--- config.mk ---
export PLATFORM = asap7
export DESIGN_NAME = saadi_accum
export DESIGN_NICKNAME = d
export VERILOG_FILES = /design/src/rtl/saadi_accum.sv
export SDC_FILE = /design/constraint.sdc
export NUM_CORES = 1
export LEC_CHECK = 0
export ABC_CLOCK_PERIOD_IN_PS = 1275
export BUFFER_PORTS_ARGS = -buffer_cell BUFx2_ASAP7_75t_R
export CAP_MARGIN = 30
export CORE_UTILIZATION = 40
export CORNER = BC
export CTS_CLUSTER_DIAMETER = 50
export DETAILED_ROUTE_END_ITERATION = 7
export PLACE_DENSITY_LB_ADDON = 0.05
export REMOVE_ABC_BUFFERS = 1
export SLEW_MARGIN = 20
export SYNTH_ARGS = -nofsm -noshare
export SYNTH_HDL_FRONTEND = slang
export SYNTH_SLANG_ARGS = --single-unit
--- constraint.sdc ---
# times in ps, capacitances in fF
create_clock -name clk -period 1275 [get_ports clk]
set_input_delay 63.75 -clock clk [delete_from_list [all_inputs] [get_ports clk]]
set_output_delay 63.75 -clock clk [all_outputs]
set_load 2 [all_outputs]
--- src/rtl/saadi_accum.sv ---
// saadi_accum: iterative quotient-estimate accumulator.
// Given a normalized divisor 1-e, it sums A * e^k for k = 0 .. target-1.
// That sum is the series expansion of A/(1-e), truncated to target terms.
// Each term is scaled by 2^n. A downstream stage consumes acc_out once
// counter reaches 1<<t.
module saadi_accum #(
  parameter int n = 8
) (
  input  logic           clk,
  input  logic           rst,
  input  logic           start,
  input  logic [n-1:0]   dividend,
  input  logic [n-1:0]   e,
  input  logic [n-1:0]   t,
  output logic [2*n-1:0] acc_out,
  output logic [n-1:0]   counter,
  output logic           busy,
  output logic           done
);

  typedef enum logic [1:0] {
    IDLE = 2'd0,
    RUN  = 2'd1,
    DONE = 2'd2
  } state_t;

  localparam int TE_MAX = n - 1;

  state_t         state_reg, state_next;
  logic [2*n-1:0] term_reg, term_next;
  logic [2*n-1:0] acc_reg, acc_next;
  logic [n-1:0]   cnt_reg, cnt_next;
  logic [n-1:0]   e_reg, e_next;
  logic [n-1:0]   target_reg, target_next;

  // Datapath helpers
  logic [n-1:0]   te_w;
  logic [n-1:0]   target_w;
  logic [3*n-1:0] prod_w;
  logic [2*n-1:0] new_term_w;
  logic [2*n:0]   sum_w;
  logic [2*n-1:0] acc_sat_w;
  logic [n-1:0]   cnt_inc_w;
  logic [2*n-1:0] load_val_w;

  // The exponent is clamped so the target always fits in the n-bit counter.
  assign te_w       = (t > n'(TE_MAX)) ? n'(TE_MAX) : t;
  assign target_w   = n'(1) << te_w;
  assign load_val_w = {dividend, {n{1'b0}}};

  // The next term is term*e/2^n, truncated. It is computed at full 3n-bit width.
  assign prod_w     = {{n{1'b0}}, term_reg} * {{(2*n){1'b0}}, e_reg};
  assign new_term_w = (2*n)'(prod_w >> n);

  // A carry out of the adder clamps the sum to all ones. A saturated
  // accumulator therefore stays saturated: any non-zero term carries out again.
  assign sum_w      = {1'b0, acc_reg} + {1'b0, new_term_w};
  assign acc_sat_w  = sum_w[2*n] ? {(2*n){1'b1}} : sum_w[2*n-1:0];
  assign cnt_inc_w  = cnt_reg + n'(1);

  // State and datapath registers, with synchronous reset
  always_ff @(posedge clk) begin
    if (rst) begin
      state_reg  <= IDLE;
      term_reg   <= '0;
      acc_reg    <= '0;
      cnt_reg    <= '0;
      e_reg      <= '0;
      target_reg <= '0;
    end else begin
      state_reg  <= state_next;
      term_reg   <= term_next;
      acc_reg    <= acc_next;
      cnt_reg    <= cnt_next;
      e_reg      <= e_next;
      target_reg <= target_next;
    end
  end

  // Next-state and datapath selection. Operands are captured only on load,
  // so input changes while running have no effect.
  always_comb begin
    state_next  = state_reg;
    term_next   = term_reg;
    acc_next    = acc_reg;
    cnt_next    = cnt_reg;
    e_next      = e_reg;
    target_next = target_reg;
    case (state_reg)
      IDLE, DONE: begin
        if (start) begin
          term_next   = load_val_w;
          acc_next    = load_val_w;
          cnt_next    = n'(1);
          e_next      = e;
          target_next = target_w;
          state_next  = (target_w == n'(1)) ? DONE : RUN;
        end else if (state_reg == DONE) begin
          state_next = IDLE;
        end
      end
      RUN: begin
        term_next = new_term_w;
        acc_next  = acc_sat_w;
        cnt_next  = cnt_inc_w;
        if (cnt_inc_w == target_reg) begin
          state_next = DONE;
        end
      end
      default: state_next = IDLE;
    endcase
  end

  assign acc_out = acc_reg;
  assign counter = cnt_reg;
  assign busy    = (state_reg == RUN);
  assign done    = (state_reg == DONE);

endmodule
==> impl_metrics.py, run 1 <==
metrics = {
    "outcome": {
        "status": "finished, final reports clean",
    },
    "clocking": {
        "root_buffer": "BUFx4",
        "cts_tree": "done",
        "cts_hold_repair.buffers": 0,
        "h-tree-depth": 3,
        "cts_resized": 0,
        "cts_buffers": 9,
        "clk_pin_slew_worst_paths_ps": 20,
        "cts_setup_buffers": 0,
        "clkLatencyLatePin_ps": 49,
        "cts_buffer_depth": 2,
        "clkSinkCount": 58,
    },
    "power_and_ir_drop": {
        "power_uw": 259,
        "power.density_mw_per_mm2": 2070,
        "power.leakage_uw": 0.0866,
        "irDropWorstVdd_v": 0.000637,
    },
    "min_path": {
        "worstHoldPathType": "input pin to flop",
        "hold_start": "e[5]",
    },
    "logic_synthesis": {
        "yosys_register_bits": 58,
        "syn_area_um2": 120,
        "avgSynthCellArea_um2": 0.114,
        "synthTopCellsByArea": "DFFHQNx1 14%, FAx1 14%, NOR2x1 11%",
        "synth_warnings": 1,
        "seq_area_frac_synth": 0.141,
        "synth_top_area_share": 0.141,
        "netlist_instances": 1054,
        "synth_top_cell_by_area": "DFFHQNx1",
        "ys_types": 38,
    },
    "placement": {
        "portBuffers": 52,
        "gp_congestion": 0.546,
        "hpwl_um": 2000,
    },
    "floorplanning": {
        "start_util": 0.409,
        "fp.dieW_um": 19.3,
        "die_y_um": 19.3,
        "die-area_um2": 374,
        "coreArea_um2": 294,
        "num_io_pins": 53,
        "row_count": 63,
    },
    "final_layout": {
        "diodes": 0,
        "drive_above_1_share": 0.327,
        "final_net_count": 1169,
        "layout_common_cells": "172 x INVx1, 148 x NOR2x1, 82 x FAx1",
        "layout_commonest_cell": "INVx1",
        "num-fill-cells": 1652,
        "syn_to_final_growth_pct": 4.00,
    },
    "sta": {
        "fin_worst_skew_ps": 4.46,
        "fin_crit_sh": 0.597,
        "rsz0062_at_grt": "no",
        "slew_headroom": 0.446,
        "slew_violations": 0,
        "finalHoldViolations": 0,
        "period_needed_ps": 762,
        "setup_tns_ps": 0,
        "clock.fmax_mhz": 1310,
        "setup_viol": 0,
        "tightest_slew_ps": 177,
    },
    "global_route": {
        "grt-ovfl-total": 0,
        "grt_max_degree": 42,
        "grtUsageTotal": 0.0868,
        "grt_pass1_wl_um": 4070,
        "grt_pass1_vias": 7935,
    },
    "routing": {
        "ant_nets": 0,
        "m2Wirelength_um": 1080,
        "vias": 8246,
        "wl_m4_um": 92,
        "wl_per_cell_um": 2.17,
        "drc": 0,
        "dr.pass1.iters": 4,
        "routed_wl_um": 2590,
        "routed_via_density": 6.92,
        "m3_length_um": 1360,
        "first_iter_violations": 88,
    },
    "critical_path": {
        "worstPathArrival_ps": 798,
        "critical_path_required_ps": 1311,
        "worstSetupStartpoint": "e_reg[2]",
        "endpoint_kind": "flop",
        "startpoint_type": "flop",
        "cp_max_fo": 17,
        "r2r_start": "e_reg[2]",
        "path_class": "flop to flop",
    },
    "run": {
        "drv_cap": 0,
    },
}
routing by layer:
metal	vias up	GRT usage	share of wire
M7	-	0	0
M6	0	0	0
M5	0	0.0194	0.020
M4	51	0.0133	0.036
M3	210	0.186	0.53
M2	4767	0.200	0.42
M1	3218	-	-
Yosys cell counts (all sizes together):
cell type	number
NOR2	148
OR5	4
MAJ	32
OR2	37
FA	82
OAI22	9
AO221	4
OAI21	6
AO21	53
OR4	12
AO32	2
BUF	59
AO211	6
DFFHQN	58
AND5	1
AND2	28
AO22	1
NOR3	2
AOI211	3
XNOR2	61
OA21	60
XOR2	25
NAND2	46
AND3	16
AOI221	5
OA211	22
AOI21	22
OA31	4
OA22	4
AND4	12
NAND3	5
INV	172
OR3	53
area by class of cell:
class / instances / area [um2] / share of cell area
Sequential cell: 58 / 16.9 / 0.135
Tap cell: 126 / 3.67 / 0.0294
Inverter: 172 / 7.52 / 0.0602
Timing Repair Buffer: 54 / 3.97 / 0.0317
Multi-Input combinational cell: 765 / 90.9 / 0.728
Clock buffer: 14 / 1.78 / 0.0142
Clock inverter: 2 / 0.175 / 0.00140
through the flow:
step | std cells | hold WS [ps] | cell area (um2) | setup WS [ps] | utilization
2_1_floorplan | 995 | 46.4 | 115 | 569 | -
3_3_place_gp | 1175 | 48.5 | 123 | 519 | 0.419
3_5_place_dp | 1175 | 48.5 | 123 | 517 | 0.419
4_1_cts | 1191 | 29.3 | 125 | 512 | 0.425
5_1_grt | 1191 | 28.2 | 125 | 485 | 0.425
6_report | 1191 | 32.7 | 125 | 513 | 0.425
final timing paths:
path                                       to  slack [ps]  cells past startpoint
worst min-delay path                 e_reg[5]          33                      2
worst max register to register     acc_out[5]         513                     24
worst min register to register  target_reg[0]          48                      2
worst max-delay path               acc_out[5]         513                     24
where the power goes:
group,internal (uW),total [uW],switching (uW),leakage (uW)
clock network,34.8,65.3,30.5,0.00158
logic,49.3,104,54.2,0.0755
registers,74.1,89.6,15.6,0.00947
worst max-delay path: stages, from the launching register on:
cell      delay, ps
DFFHQNx1         96
NOR2x1           28
FAx1             55
XOR2x2           34
FAx1             28
INVx1            14
FAx1             66
AO21x1           32
AO21x1           20
OA21x2           18
AO21x1           15
AND2x2           15
XOR2x2           23
OR2x2            20
FAx1             38
AOI211x1         25
AO21x1           23
OR4x1            30
AO211x2          20
AO211x2          18
AND3x1           12
OA211x2          25
OA211x2          39
AND2x2           28
AOI221x1         12
logic make-up (layout without fill, tap and decap cells):
| logic type | after synthesis | count (layout) | share of synthesized area |
|---|---|---|---|
| and+or+nand+nor | 364 | 364 | 0.274 |
| buffers and inverters | 231 | 242 | 0.102 |
| AOI/OAI and AO/OA | 201 | 201 | 0.194 |
| adders and majority gates | 114 | 114 | 0.174 |
| xor gates and xnor gates | 86 | 86 | 0.115 |
| DFF | 58 | 58 | 0.141 |
Note: power is estimated with default switching activity, not from simulation.
==> run 2: changes to the inputs <==
- ABC_CLOCK_PERIOD_IN_PS: 1275 -> 670
- clock period: 1275 -> 670 ps (I/O delays scaled with it)
==> impl_metrics.py, run 2 (synthesized netlist as in run 1, its figures left out) <==
metrics = {
    "outcome": {
        "status": "finished, final reports clean",
    },
    "power_and_ir_drop": {
        "switching_share": 0.371,
        "power.leakage_uw": 0.0974,
        "pwr-share-comb": 0.440,
        "sequentialPowerShare": 0.286,
        "power.switching_uw": 201,
        "power.density_mw_per_mm2": 4090,
        "irDropWorstVdd_v": 0.00124,
        "power_uw": 541,
        "power.share.clock": 0.274,
        "internal-power_uw": 340,
    },
    "sta": {
        "period_needed_ps": 645,
        "finalHoldViolations": 0,
        "tightest_slew_ps": 175,
        "fin_crit_sh": 0.963,
        "setup_viol": 0,
        "clock.fmax_mhz": 1550,
        "hold-worst-slack_ps": 4.40,
        "rsz0062_at_grt": "no",
        "slew_violations": 0,
        "fin_worst_skew_ps": 4.45,
        "slew_headroom": 0.454,
    },
    "placement": {
        "hpwl_um": 2140,
        "gp_congestion": 0.560,
        "post-place-cells": 1226,
        "portBuffers": 52,
    },
    "final_layout": {
        "layout_common_cells": "172 x INVx1, 148 x NOR2x1, 82 x FAx1",
        "drive_above_1_share": 0.375,
        "final_util": 0.450,
        "diodes": 0,
        "layout_commonest_cell": "INVx1",
        "syn_to_final_growth_pct": 10.2,
        "final_net_count": 1244,
        "num-fill-cells": 1699,
        "final_cells": 1266,
    },
    "floorplanning": {
        "coreArea_um2": 294,
        "die-area_um2": 374,
        "die_y_um": 19.3,
        "row_count": 63,
        "num_io_pins": 53,
        "start_util": 0.409,
        "fp.dieW_um": 19.3,
    },
    "clocking": {
        "cts_buffer_depth": 2,
        "cts_buffers": 9,
        "h-tree-depth": 3,
        "clk_pin_slew_worst_paths_ps": 17,
        "root_buffer": "BUFx4",
        "clkSinkCount": 58,
        "clkLatencyLatePin_ps": 49,
        "cts_tree": "done",
    },
    "critical_path": {
        "crit_path_end": "acc_out[3]",
        "path_class": "flop to flop",
        "endpoint_kind": "flop",
        "critical_path_required_ps": 706,
        "cpPeakStageDelay_ps": 52,
        "crit_path_top_delay_cell": "FAx1",
        "reg2reg_slack_ps": 25,
        "r2r_start": "term_reg[2]",
        "cp_common_cell": "FAx1",
        "cp_max_fo": 6,
        "worstPathArrival_ps": 681,
        "startpoint_type": "flop",
        "r2r-end": "acc_out[3]",
        "worstRegToRegCells": 25,
        "worstSetupStartpoint": "term_reg[2]",
    },
    "global_route": {
        "grtUsageTotal": 0.0908,
        "grt_max_degree": 41,
        "grt_pass1_wl_um": 4280,
        "grt-ovfl-total": 0,
        "grt_pass1_vias": 8216,
    },
    "routing": {
        "routed_via_density": 6.97,
        "wl_per_cell_um": 2.19,
        "drc": 0,
        "first_iter_violations": 145,
        "vias": 8830,
        "routed_wl_um": 2780,
        "dr.pass1.iters": 6,
        "ant_nets": 0,
    },
    "min_path": {
        "worstHoldPathType": "input pin to flop",
    },
    "run": {
        "drv_cap": 0,
    },
}
-- run 2: cell types whose count changed in the layout (fill, tap and decap cells not counted), sizes merged --
cell	previous run	this run
OA211	22	24
INV	174	175
BUF	68	140
-- run 2: routing by layer --
metal	global-route usage	wire, um	vias up
M3	0.193	1420	277
M1	-	-	3377
M2	0.216	1180	5121
M6	0	0	0
M7	0	0	-
M4	0.0125	123	53
M5	0.0168	55	2
-- run 2: how the worst min path moves through the flow --
stage | startpoint | endpoint | slack, ps | depth (start not counted)
after floorplan | rst | acc_out[0] | 28 | 1
after CTS | e[1] | e_reg[1] | 2 | 2
after detailed placement | target_reg[0] | target_reg[0] | 48 | 2
after global placement | target_reg[0] | target_reg[0] | 48 | 2
after global routing | e[5] | e_reg[5] | 1 | 2
final | e[1] | e_reg[1] | 4 | 2
-- run 2: critical path: cells and delay by family (launching register included) --
family | cells | cell delay [ps]
compound gates | 11 | 238
xor+xnor | 2 | 50
fa+ha+maj | 4 | 143
buf+inv | 2 | 35
flops | 1 | 51
simple gates | 6 | 111
-- run 2: layout make-up --
cell class                      count  area, um2  share of cell area
Tap cell                          126       3.67              0.0278
Clock buffer                       13       2.10              0.0159
Inverter                          172       7.52              0.0568
Timing Repair Buffer              127       10.6              0.0804
Multi-Input combinational cell    767       91.2               0.689
Clock inverter                      3      0.277             0.00209
Sequential cell                    58       17.0               0.128
-- run 2: per-stage QoR --
stage	setup slack (ps)	cell area, um2	setup TNS, ps
after global placement	0.355	128	0
after detailed placement	-1.17	128	-2.72
after global routing	0.294	132	0
after CTS	1.50	131	0
after floorplan	-36.4	115	-535
final	24.9	132	0
-- run 2: repair_timing --
item	CTS	global route
gates resized for setup	1	4
cloned	0	2
hold endpoints to repair	0	0
setup buffers	7	15
hold buffers	0	0
setup endpoints to repair	7	16
pin swaps	5	6
-- run 2: power by group through the flow --
stage	Sequential, uW	Clock (uW)	Combinational, uW
3_3_place_gp	160	0	230
2_1_floorplan	169	0	172
3_5_place_dp	159	0	229
6_report	155	148	238
5_1_grt	155	155	249
4_1_cts	155	151	233
